### src/rtl/slowclk_pkg.sv
// Shared types and default sizing for the slow-clock monitor.
package slowclk_pkg;

  localparam int          DEF_CNT_W   = 32;
  localparam int unsigned DEF_TIMEOUT = 200000000;

  typedef enum logic [1:0] {
    ST_SEEK = 2'd0,
    ST_ARM  = 2'd1,
    ST_LOCK = 2'd2
  } state_t;

endpackage

### src/rtl/sync_edge.sv
// Three-flop synchronizer for the asynchronous slow clock with edge detects.
module sync_edge (
  input  logic i_clk50,
  input  logic i_rst,
  input  logic i_d,
  output logic o_level,
  output logic o_rise_det,
  output logic o_fall_det
);

  // r_sync[0]=s1 (metastability catch), r_sync[1]=s2, r_sync[2]=s3
  logic [2:0] r_sync;

  always_ff @(posedge i_clk50 or posedge i_rst) begin
    if (i_rst) r_sync <= '0;
    else       r_sync <= {r_sync[1:0], i_d};
  end

  assign o_level    = r_sync[1];
  assign o_rise_det =  r_sync[1] & ~r_sync[2];
  assign o_fall_det = ~r_sync[1] &  r_sync[2];

endmodule

### src/rtl/slowclk_monitor.sv
// Measures period/high time of an asynchronous slow clock in clk50 cycles,
// emits edge strobes and flags loss of the slow clock.
module slowclk_monitor
  import slowclk_pkg::*;
#(
  parameter int          CNT_W   = DEF_CNT_W,
  parameter int unsigned TIMEOUT = DEF_TIMEOUT
) (
  input  logic             i_clk50,
  input  logic             i_rst,
  input  logic             i_slow_in,
  output logic             o_rise,
  output logic             o_fall,
  output logic [CNT_W-1:0] o_period,
  output logic             o_period_valid,
  output logic [CNT_W-1:0] o_high_time,
  output logic             o_stalled,
  output logic             o_locked
);

  localparam logic [CNT_W-1:0] CNT_MAX = CNT_W'(TIMEOUT - 1);

  logic             w_level;
  logic             w_rise_det;
  logic             w_fall_det;
  logic [CNT_W-1:0] r_cnt;
  logic [CNT_W-1:0] w_cnt_inc;
  logic             w_stall;
  state_t           r_state;
  state_t           w_state_nxt;
  logic             w_upd_period;
  logic             w_upd_high;
  logic             w_set_lock;

  sync_edge u_sync (
    .i_clk50    (i_clk50),
    .i_rst      (i_rst),
    .i_d        (i_slow_in),
    .o_level    (w_level),
    .o_rise_det (w_rise_det),
    .o_fall_det (w_fall_det)
  );

  // cnt saturates below TIMEOUT, so +1 never wraps at CNT_W bits
  assign w_cnt_inc = r_cnt + CNT_W'(1);
  assign w_stall   = (r_cnt == CNT_MAX) && !w_rise_det;

  always_ff @(posedge i_clk50 or posedge i_rst) begin
    if (i_rst)                r_cnt <= '0;
    else if (w_rise_det)      r_cnt <= '0;
    else if (r_cnt != CNT_MAX) r_cnt <= w_cnt_inc;
  end

  always_ff @(posedge i_clk50 or posedge i_rst) begin
    if (i_rst) r_state <= ST_SEEK;
    else       r_state <= w_state_nxt;
  end

  always_comb begin
    w_state_nxt  = r_state;
    w_upd_period = 1'b0;
    w_upd_high   = 1'b0;
    w_set_lock   = 1'b0;
    case (r_state)
      ST_SEEK: begin
        // first rise only opens the window; the interval before it is partial
        if (w_rise_det) w_state_nxt = ST_ARM;
      end
      ST_ARM: begin
        if (w_fall_det && !w_level) w_upd_high = 1'b1;
        if (w_rise_det) begin
          w_upd_period = 1'b1;
          w_set_lock   = 1'b1;
          w_state_nxt  = ST_LOCK;
        end
      end
      ST_LOCK: begin
        if (w_fall_det && !w_level) w_upd_high   = 1'b1;
        if (w_rise_det)             w_upd_period = 1'b1;
      end
      default: w_state_nxt = ST_SEEK;
    endcase
    // a fall at the stall point measures nothing meaningful, so it is dropped
    if (w_stall) begin
      w_state_nxt = ST_SEEK;
      w_upd_high  = 1'b0;
    end
  end

  always_ff @(posedge i_clk50 or posedge i_rst) begin
    if (i_rst) begin
      o_rise         <= 1'b0;
      o_fall         <= 1'b0;
      o_period_valid <= 1'b0;
      o_period       <= '0;
      o_high_time    <= '0;
      o_stalled      <= 1'b0;
      o_locked       <= 1'b0;
    end else begin
      o_rise         <= w_rise_det;
      o_fall         <= w_fall_det;
      o_period_valid <= w_upd_period;
      if (w_upd_period) o_period    <= w_cnt_inc;
      if (w_upd_high)   o_high_time <= w_cnt_inc;
      if (w_stall) begin
        o_stalled <= 1'b1;
        o_locked  <= 1'b0;
      end else begin
        if (w_rise_det) o_stalled <= 1'b0;
        if (w_set_lock) o_locked  <= 1'b1;
      end
    end
  end

endmodule
### config.mk
export PLATFORM = ihp-sg13g2
export DESIGN_NAME = slowclk_monitor
export DESIGN_NICKNAME = d
export VERILOG_FILES = /design/src/rtl/slowclk_pkg.sv /design/src/rtl/sync_edge.sv /design/src/rtl/slowclk_monitor.sv
export SDC_FILE = /design/constraint.sdc
export NUM_CORES = 1
export LEC_CHECK = 0
export BUFFER_PORTS_ARGS = -buffer_cell sg13g2_buf_4
export CORE_MARGIN = 20
export CORE_UTILIZATION = 60
export DETAILED_ROUTE_END_ITERATION = 10
export GPL_ROUTABILITY_DRIVEN = 0
export PLACE_DENSITY = 0.95
export SLEW_MARGIN = 20
export SYNTH_ARGS = -nofsm -noshare
export SYNTH_HDL_FRONTEND = slang
export SYNTH_SLANG_ARGS = --single-unit
### constraint.sdc
create_clock -name i_clk50 -period 3.31 [get_ports i_clk50]
set_input_delay 0.1655 -clock i_clk50 [delete_from_list [all_inputs] [get_ports i_clk50]]
set_output_delay 0.1655 -clock i_clk50 [all_outputs]
set_load 0.02 [all_outputs]
==> results of run 1 <==
## cells in the final DEF (no fill, tap or decap)
| master | count |
|---|---|
| a21o_1 | 10 |
| a21oi_1 | 19 |
| and2_1 | 8 |
| and3_1 | 4 |
| and3_2 | 1 |
| and4_1 | 4 |
| buf_1 | 34 |
| buf_2 | 1 |
| buf_4 | 72 |
| buf_8 | 16 |
| dfrbpq_1 | 106 |
| dlygate4sd3_1 | 1 |
| inv_1 | 14 |
| mux2_1 | 47 |
| nand2_1 | 10 |
| nand2b_1 | 1 |
| nand3_1 | 13 |
| nand4_1 | 11 |
| nor2_1 | 40 |
| nor2b_1 | 4 |
| nor3_1 | 5 |
| nor4_1 | 4 |
| nor4_2 | 2 |
| or2_1 | 1 |
| or3_1 | 1 |
| or4_1 | 1 |
| xnor2_1 | 31 |
| xor2_1 | 17 |
## worst max-delay path, cell delays in order (launching register included)
cell      delay, ns
dfrbpq_1       0.24
and4_1         0.27
nand3_1        0.24
nor4_2         0.37
nor4_2         0.20
buf_1          0.23
buf_1          0.21
mux2_1         0.17
## logic make-up after synthesis
family          Yosys count  synth area share, %
compound gates           29                3.630
simple gates            110                12.23
xor+xnor                 48                8.447
mux                      47                10.34
flops                   106                62.96
buf+inv                  26                2.398
## sequential cells by signal (all words and copies together), names as in the netlist
signal          flops
o_fall              1
o_high_time        32
o_locked            1
o_period           32
o_period_valid      1
o_rise              1
o_stalled           1
r_cnt              32
r_state             2
u_sync.r_sync       3
## power groups by stage
stage	combinational, mW	sequential, mW	clock [mW]
after floorplan	0.214	2.13	0
after global placement	0.514	2.05	0
after detailed placement	0.530	2.06	0
after CTS	0.533	2.04	0.676
after global routing	0.567	2.05	0.719
final	0.523	2.04	0.668
## final cells by class
cell class	count	area, sq um
multi-input combinational	234	2858
inverter	8	43.55
clock buffer	17	391.9
fill	491	3406
clock inverter	6	32.66
timing repair buffer	107	1303
sequential	106	5193
## layer usage
metal | vias up | track usage [%]
Metal1 | 1562 | -
Metal2 | 1395 | 20.73
Metal3 | 53 | 11.99
Metal4 | 2 | 0.3195
Metal5 | - | 0
## final timing paths
| kind | start | to | slack, ns | cells past startpoint |
|---|---|---|---|---|
| worst max-delay path | r_cnt[0] | o_high_time[30] | 1.25 | 7 |
| worst min-delay path | i_rst | o_fall | 0.16 | 2 |
| worst max register to register | r_cnt[0] | o_high_time[30] | 1.25 | 7 |
| worst min register to register | u_sync.r_sync[0] | u_sync.r_sync[1] | 0.20 | 0 |
| max in group asynchronous | i_rst | o_period[28] | 2.16 | 6 |
| min in group i_clk50 | u_sync.r_sync[0] | u_sync.r_sync[1] | 0.20 | 0 |
## metrics by stage
| stage | hold WS (ns) | total power, mW | setup slack [ns] |
|---|---|---|---|
| CTS | 0.1574 | 3.248 | 1.261 |
| global placement | 0.1855 | 2.563 | 1.412 |
| floorplan | 0.1836 | 2.341 | 1.115 |
| global route | 0.1446 | 3.333 | 1.090 |
| finish | 0.1645 | 3.228 | 1.253 |
| detailed placement | 0.1884 | 2.587 | 1.296 |
## timing repair
| item | 4_1_cts | 5_1_grt |
|---|---|---|
| setup endpoints to repair | 0 | 0 |
| gates resized for setup | 0 | 0 |
| hold buffers | 1 | 0 |
| hold endpoints to repair | 1 | 0 |
==> results.cfg, run 1 <==
[detailed_routing]
drtAntennaViolNets = 0
wl_metal2_um = 7904
viasPerCell = 6.301
routed_wl_um = 14140
firstDrtPassIters = 4
wl_metal3_um = 5900
drtIter0Drc = 180
vias = 3012
drt-wirelength-per-cell_um = 29.57
top_layer = Metal5
drc_errors = 0
dr_wl_metal4_um = 309

[power]
p_per_area_mw_per_mm2 = 328.7
irDropWorstVdd_mv = 2.989
leakage_nw = 297.1
pwr-share-clk_pct = 20.7
p_switching_uw = 624.9
internal-power_mw = 2.603
comb_power_share_pct = 16.2
sw_frac_of_total_pct = 19.36
p_seq_share_pct = 63.1

[logic_synthesis]
ys_seq_elements = 106
synth_area_per_cell_sq_um = 22.54
ys_types = 26
synth.cell_area_sq_mm = 0.008248
synth_area_leaders = dfrbpq_1 63%, mux2_1 10%, xnor2_1 5.5%, nor2_1 3.5%, xor2_1 3.0%
synth_common_cells = 106 x dfrbpq_1, 47 x mux2_1, 40 x nor2_1, 31 x xnor2_1, 19 x a21oi_1
synthFlopType = dfrbpq_1
yosysTopAreaCell = dfrbpq_1
synth_top_area_share_pct = 62.96
ys.warnings.count = 1
yosysMostFrequentCell = dfrbpq_1
synth_cells = 366
seq_area_frac_synth_pct = 62.96
syn-num-nets = 369

[run_status]
status = complete, but fails checks
violations = fanout limit

[floorplanning]
core-area_sq_mm = 0.01323
placementRows = 30
initial_core_util_pct = 62.36
die_x_um = 157.3
tap_cells = 0
boundaryPins = 72
die_area_sq_mm = 0.02473
die_h_um = 157.3

[clock_network]
clock_path_buffers = 2
cts_tree = built
postCtsSetupRepairBufs = 0
clk_pin_slew_ns = 0.04
clock_sinks = 106
numCtsBuffers = 17
root_buffer = buf_4
htree_num_levels = 4
insertion_delay_ns = 0.34

[global_routing]
gr-total-overflow = 0
grt_max_degree = 17
grt.total_usage_pct = 7.992
antenna_found_initial = 0
grt_pass1_vias = 3206
grt_first_pass_wirelength_um = 21890

[setup_path]
crit_type = flop to flop
crit_fanout = 8
arrival_ns = 2.28
cp_data_required_time_ns = 3.53
crit_path_end_kind = flop
cp-start-kind = flop

[layout]
fin_area_sq_mm = 0.009821
nets = 477
diodes = 0
finish.utilization_pct = 74.25
syn_to_final_growth_pct = 19.07
finalNonFillerCells = 478
drive_above_1_share_pct = 19.25

[placement]
hpwl_um = 10910
placed_cells = 454
port_buffers = 71
dpl_cell_area_sq_mm = 0.009380

[sta]
finalMaxSlewViolations = 0
hold_viol = 0
skew_ns = 0.007663
drv_fanout = 1
tns_ns = 0
fin_crit_sh_pct = 62.15
setup_viol = 0
fmax_mhz = 486.1
rsz0062_at_grt = false
period_needed_ns = 2.057
worst_pin_slew_ns = 0.4078
slew_headroom_pct = 83.74

[job]
drv_cap = 0

[worst_hold_path]
hp-class = input port to async pin
(Power assumes the default switching activity.)
==> run 2, diff against run 1 <==
--- a/config.mk
+++ b/config.mk
@@ -7,10 +7,10 @@
 export LEC_CHECK = 0
 export BUFFER_PORTS_ARGS = -buffer_cell sg13g2_buf_4
 export CORE_MARGIN = 20
-export CORE_UTILIZATION = 60
+export CORE_UTILIZATION = 56
 export DETAILED_ROUTE_END_ITERATION = 10
 export GPL_ROUTABILITY_DRIVEN = 0
-export PLACE_DENSITY = 0.95
+export PLACE_DENSITY = 0.9
 export SLEW_MARGIN = 20
 export SYNTH_ARGS = -nofsm -noshare
 export SYNTH_HDL_FRONTEND = slang
==> constraint.sdc (replaced) <==
create_clock -name i_clk50 -period 2 [get_ports i_clk50]
set_input_delay 0.1 -clock i_clk50 [delete_from_list [all_inputs] [get_ports i_clk50]]
set_output_delay 0.1 -clock i_clk50 [all_outputs]
set_load 0.02 [all_outputs]
==> results.cfg, run 2 (same netlist as run 1, synthesis figures left out) <==
[run_status]
status = complete, but fails checks
violations = fanout limit

[detailed_routing]
drc_errors = 0
vias = 2962
viasPerCell = 6.158
drtIter0Drc = 146
drtAntennaViolNets = 0
drt-wirelength-per-cell_um = 28.71
firstDrtPassIters = 4
routed_wl_um = 13810

[worst_hold_path]
whs_path_depth = 0
hp-class = flop to flop

[global_routing]
grt_max_degree = 17
gr-total-overflow = 0
grt.total_usage_pct = 7.337
grt_first_pass_wirelength_um = 21650
grt_pass1_vias = 3153
antenna_found_initial = 0

[clock_network]
clock_sinks = 106
htree_num_levels = 4
postCtsSetupRepairBufs = 0
insertion_delay_ns = 0.34
cts_tree = built
root_buffer = buf_4
numCtsBuffers = 17
clock_path_buffers = 2
clk_pin_slew_ns = 0.04

[floorplanning]
die_area_sq_mm = 0.02604
die_h_um = 161.4
initial_core_util_pct = 58.19
boundaryPins = 72
die_x_um = 161.4
core-area_sq_mm = 0.01417
tap_cells = 0
placementRows = 31

[setup_path]
r2r_cells = 6
crit_path_end_kind = flop
crit_fanout = 6
crit_type = flop to flop
reg2reg_slack_ns = 0.19
arrival_ns = 2.03
cp-start-kind = flop
cp_data_required_time_ns = 2.21

[layout]
finalNonFillerCells = 481
fillCellCount = 617
fin_area_sq_mm = 0.009854
syn_to_final_growth_pct = 19.47
final_cell_mix = 106 x dfrbpq_1, 72 x buf_4, 47 x mux2_1
multi_input_area_sq_mm = 0.002858
finish.utilization_pct = 69.52
drive_above_1_share_pct = 19.33
final_common_cell = dfrbpq_1
reg_top3 = o_high_time: 32 flops, o_period: 32 flops, r_cnt: 32 flops
diodes = 0
regArea_sq_mm = 0.005193
nets = 480

[sta]
tns_ns = 0
hold_viol = 0
worst_pin_slew_ns = 0.5126
setup_viol = 0
rsz0062_at_grt = false
finalMaxSlewViolations = 0
period_needed_ns = 1.813
drv_fanout = 1
skew_ns = 0.005021
fin_crit_sh_pct = 90.67
fmax_mhz = 551.4
slew_headroom_pct = 79.56

[job]
drv_cap = 0

[placement]
dpl_cell_area_sq_mm = 0.009397
port_buffers = 71
hpwl_um = 10660
placed_cells = 456

[power]
leakage_nw = 341.4
irDropWorstVdd_mv = 6.539
p_per_area_mw_per_mm2 = 542.7
[run 2: repair_timing]
item | in CTS | in global routing
hold buffers | 2 | 0
hold endpoints to repair | 4 | 0
resized for setup | 0 | 0
[run 2: final timing paths]
path	endpoint	start
hold reg to reg	u_sync.r_sync[1]	u_sync.r_sync[0]
min in group asynchronous	o_period[6]	i_rst
setup / recovery	o_period[24]	r_cnt[14]
max in group asynchronous	r_cnt[17]	i_rst
setup reg to reg	o_period[24]	r_cnt[14]
hold / removal	u_sync.r_sync[1]	u_sync.r_sync[0]
[run 2: per-layer routing]
layer / global-route usage (%) / routed length [um] / up-vias
Metal5: 0 / 0 / -
Metal4: 0 / 176 / 0
Metal3: 11.50 / 6087 / 36
Metal2: 18.71 / 7545 / 1361
Metal1: - / - / 1565
[run 2: layout make-up]
| class | count | share of cell area (%) |
|---|---|---|
| inverter | 8 | 0.4603 |
| timing repair buffer | 110 | 13.53 |
| multi-input combinational | 234 | 29.00 |
| sequential | 106 | 52.70 |
| clock buffer | 17 | 3.977 |
| clock inverter | 6 | 0.3314 |
[run 2: where the power goes]
part | total [mW] | switching (mW) | internal (mW)
Clock | 1.10 | 0.490 | 0.613
Sequential | 3.37 | 0.117 | 3.26
Combinational | 0.872 | 0.430 | 0.442
Total | 5.35 | 1.04 | 4.31
[run 2: worst max-delay path, cell delays in order, from the launching register on]
cell	delay [ns]
dfrbpq_1	0.25
nand4_1	0.27
nor4_1	0.45
buf_1	0.22
nand4_1	0.23
xor2_1	0.16
a21oi_1	0.09
[run 2: metrics by stage]
stage	power [mW]	worst slack, ns	hold slack [ns]
after global routing	5.544	0.09130	0.2034
after detailed placement	4.286	0.2179	0.1862
after CTS	5.390	0.2118	0.1965
final	5.348	0.1866	0.1946
after global placement	4.251	0.3496	0.1843
after floorplan	3.866	0.6506	0.1322
==> run 3, diff against run 2 <==
--- a/config.mk
+++ b/config.mk
@@ -5,11 +5,13 @@
 export SDC_FILE = /design/constraint.sdc
 export NUM_CORES = 1
 export LEC_CHECK = 0
+export ABC_CLOCK_PERIOD_IN_PS = 2000
 export BUFFER_PORTS_ARGS = -buffer_cell sg13g2_buf_4
 export CORE_MARGIN = 20
 export CORE_UTILIZATION = 56
 export DETAILED_ROUTE_END_ITERATION = 10
 export GPL_ROUTABILITY_DRIVEN = 0
+export GPL_TIMING_DRIVEN = 0
 export PLACE_DENSITY = 0.9
 export SLEW_MARGIN = 20
 export SYNTH_ARGS = -nofsm -noshare
==> results.cfg, run 3 (same netlist as run 1, synthesis figures left out) <==
[layout]
regArea_sq_mm = 0.005193
multi_input_area_sq_mm = 0.002869
reg_top3 = o_high_time: 32 flops, o_period: 32 flops, r_cnt: 32 flops
final_cell_mix = 106 x dfrbpq_1, 75 x buf_4, 49 x buf_1
nets = 496
drive_above_1_share_pct = 19.72
final_common_cell = dfrbpq_1
fin_area_sq_mm = 0.009996
fillCellCount = 592
diodes = 0
finalNonFillerCells = 497
syn_to_final_growth_pct = 21.18

[setup_path]
crit_path_max_incr_delay_ns = 0.27
crit_path_end_kind = flop
critical_path.cell_chain = and4_1 -> buf_2 -> nand3_1 -> nor4_2 -> buf_2 -> nor4_2 -> buf_4 -> buf_1 -> mux2_1
reg2reg_slack_ns = 0.16
cp_data_required_time_ns = 2.22
reg2reg_to = o_high_time[26]
crit_type = flop to flop
rr_startpoint = r_cnt[0]
cp-startpoint = r_cnt[0]
cp-start-kind = flop
slowest_stage = nor4_2
crit_end = o_high_time[26]
crit_fanout = 8
arrival_ns = 2.06
r2r_cells = 9

[global_routing]
grt_first_pass_wirelength_um = 23620
grt.total_usage_pct = 8.107
gr-total-overflow = 0
antenna_found_initial = 0
grt_pass1_vias = 3356
grt_max_degree = 17

[sta]
setup_viol = 0
rsz0062_at_grt = false
finalMaxSlewViolations = 0
worst_pin_slew_ns = 0.3270
hold_viol = 0
fin_crit_sh_pct = 92.10
slew_headroom_pct = 86.96
period_needed_ns = 1.842
tns_ns = 0
fmax_mhz = 542.9
skew_ns = 0.003598
drv_fanout = 1

[detailed_routing]
viasPerCell = 6.384
top_layer = Metal5
drc_errors = 0
firstDrtPassIters = 4
drt-wirelength-per-cell_um = 30.59
drtIter0Drc = 149
vias = 3173
dr_wl_metal4_um = 581
wl_metal2_um = 7913
routed_wl_um = 15210
drtAntennaViolNets = 0
wl_metal3_um = 6652

[placement]
placed_cells = 470
port_buffers = 71
dpl_cell_area_sq_mm = 0.009520
hpwl_um = 11880

[run_status]
violations = fanout limit
status = complete, but fails checks

[clock_network]
numCtsBuffers = 17
htree_num_levels = 4
insertion_delay_ns = 0.34
cts_tree = built
clock_path_buffers = 2
root_buffer = buf_4
clock_sinks = 106
clk_pin_slew_ns = 0.04

[floorplanning]
die_area_sq_mm = 0.02604
die_x_um = 161.4
core-area_sq_mm = 0.01417
boundaryPins = 72
die_h_um = 161.4
initial_core_util_pct = 58.19
tap_cells = 0
placementRows = 31

[worst_hold_path]
hp-class = flop to flop

[job]
drv_cap = 0

[power]
leakage_nw = 337.9
p_per_area_mw_per_mm2 = 539.4
irDropWorstVdd_mv = 9.986
## run 3: cell count changes in the layout (fill, tap and decap cells not counted), sizes merged
cell	previous run	this run
buf	125	142
dlygate4sd3	2	1
## run 3: final cells by class
type	count	share of cell area [%]
Timing Repair Buffer	108	13.11
Clock inverter	6	0.3267
Inverter	8	0.4538
Clock buffer	17	3.921
Multi-Input combinational cell	234	28.70
Sequential cell	106	51.95
Buffer	18	1.543
## run 3: report_power, final
part	switching [mW]	internal [mW]
logic	0.461	0.455
clock network	0.488	0.613
registers	0.120	3.26
total	1.07	4.32
## run 3: what timing repair did
action	in CTS	in global routing
setup buffers	0	3
endpoints found under the hold margin	1	0
gates resized for setup	0	1
hold buffers	1	0
setup endpoints to repair	0	26
## run 3: worst min-delay path by stage
stage               cells past startpoint             start  slack, ns          endpoint
floorplan                               0         i_slow_in       0.13  u_sync.r_sync[0]
global placement                        0  u_sync.r_sync[0]       0.18  u_sync.r_sync[1]
detailed placement                      0  u_sync.r_sync[0]       0.19  u_sync.r_sync[1]
CTS                                     0  u_sync.r_sync[0]       0.20  u_sync.r_sync[1]
global route                            2         i_slow_in       0.19  u_sync.r_sync[0]
finish                                  0  u_sync.r_sync[0]       0.20  u_sync.r_sync[1]
## run 3: per-layer routing
metal / track usage, % / up-vias
Metal2: 20.34 / 1480
Metal5: 0 / -
Metal1: - / 1590
Metal4: 0.1052 / 6
Metal3: 12.88 / 97
## run 3: stage by stage
stage | hold WS (ns) | setup slack, ns | utilization (%) | total power [mW]
CTS | 0.2018 | 0.05289 | 70.28 | 5.431
finish | 0.2003 | 0.1581 | 70.52 | 5.392
floorplan | 0.1322 | 0.6506 | - | 3.866
detailed placement | 0.1906 | 0.07200 | 67.17 | 4.330
global placement | 0.1849 | 0.3546 | 65.48 | 4.261
global route | 0.1855 | 0.06636 | 70.52 | 5.571
## run 3: worst max-delay path, delay by kind of cell (launching register included)
| family | cells | cell delay [ns] |
|---|---|---|
| flip-flops | 1 | 0.24 |
| multiplexers | 1 | 0.23 |
| buffers and inverters | 4 | 0.71 |
| AND/OR/NAND/NOR | 4 | 0.55 |
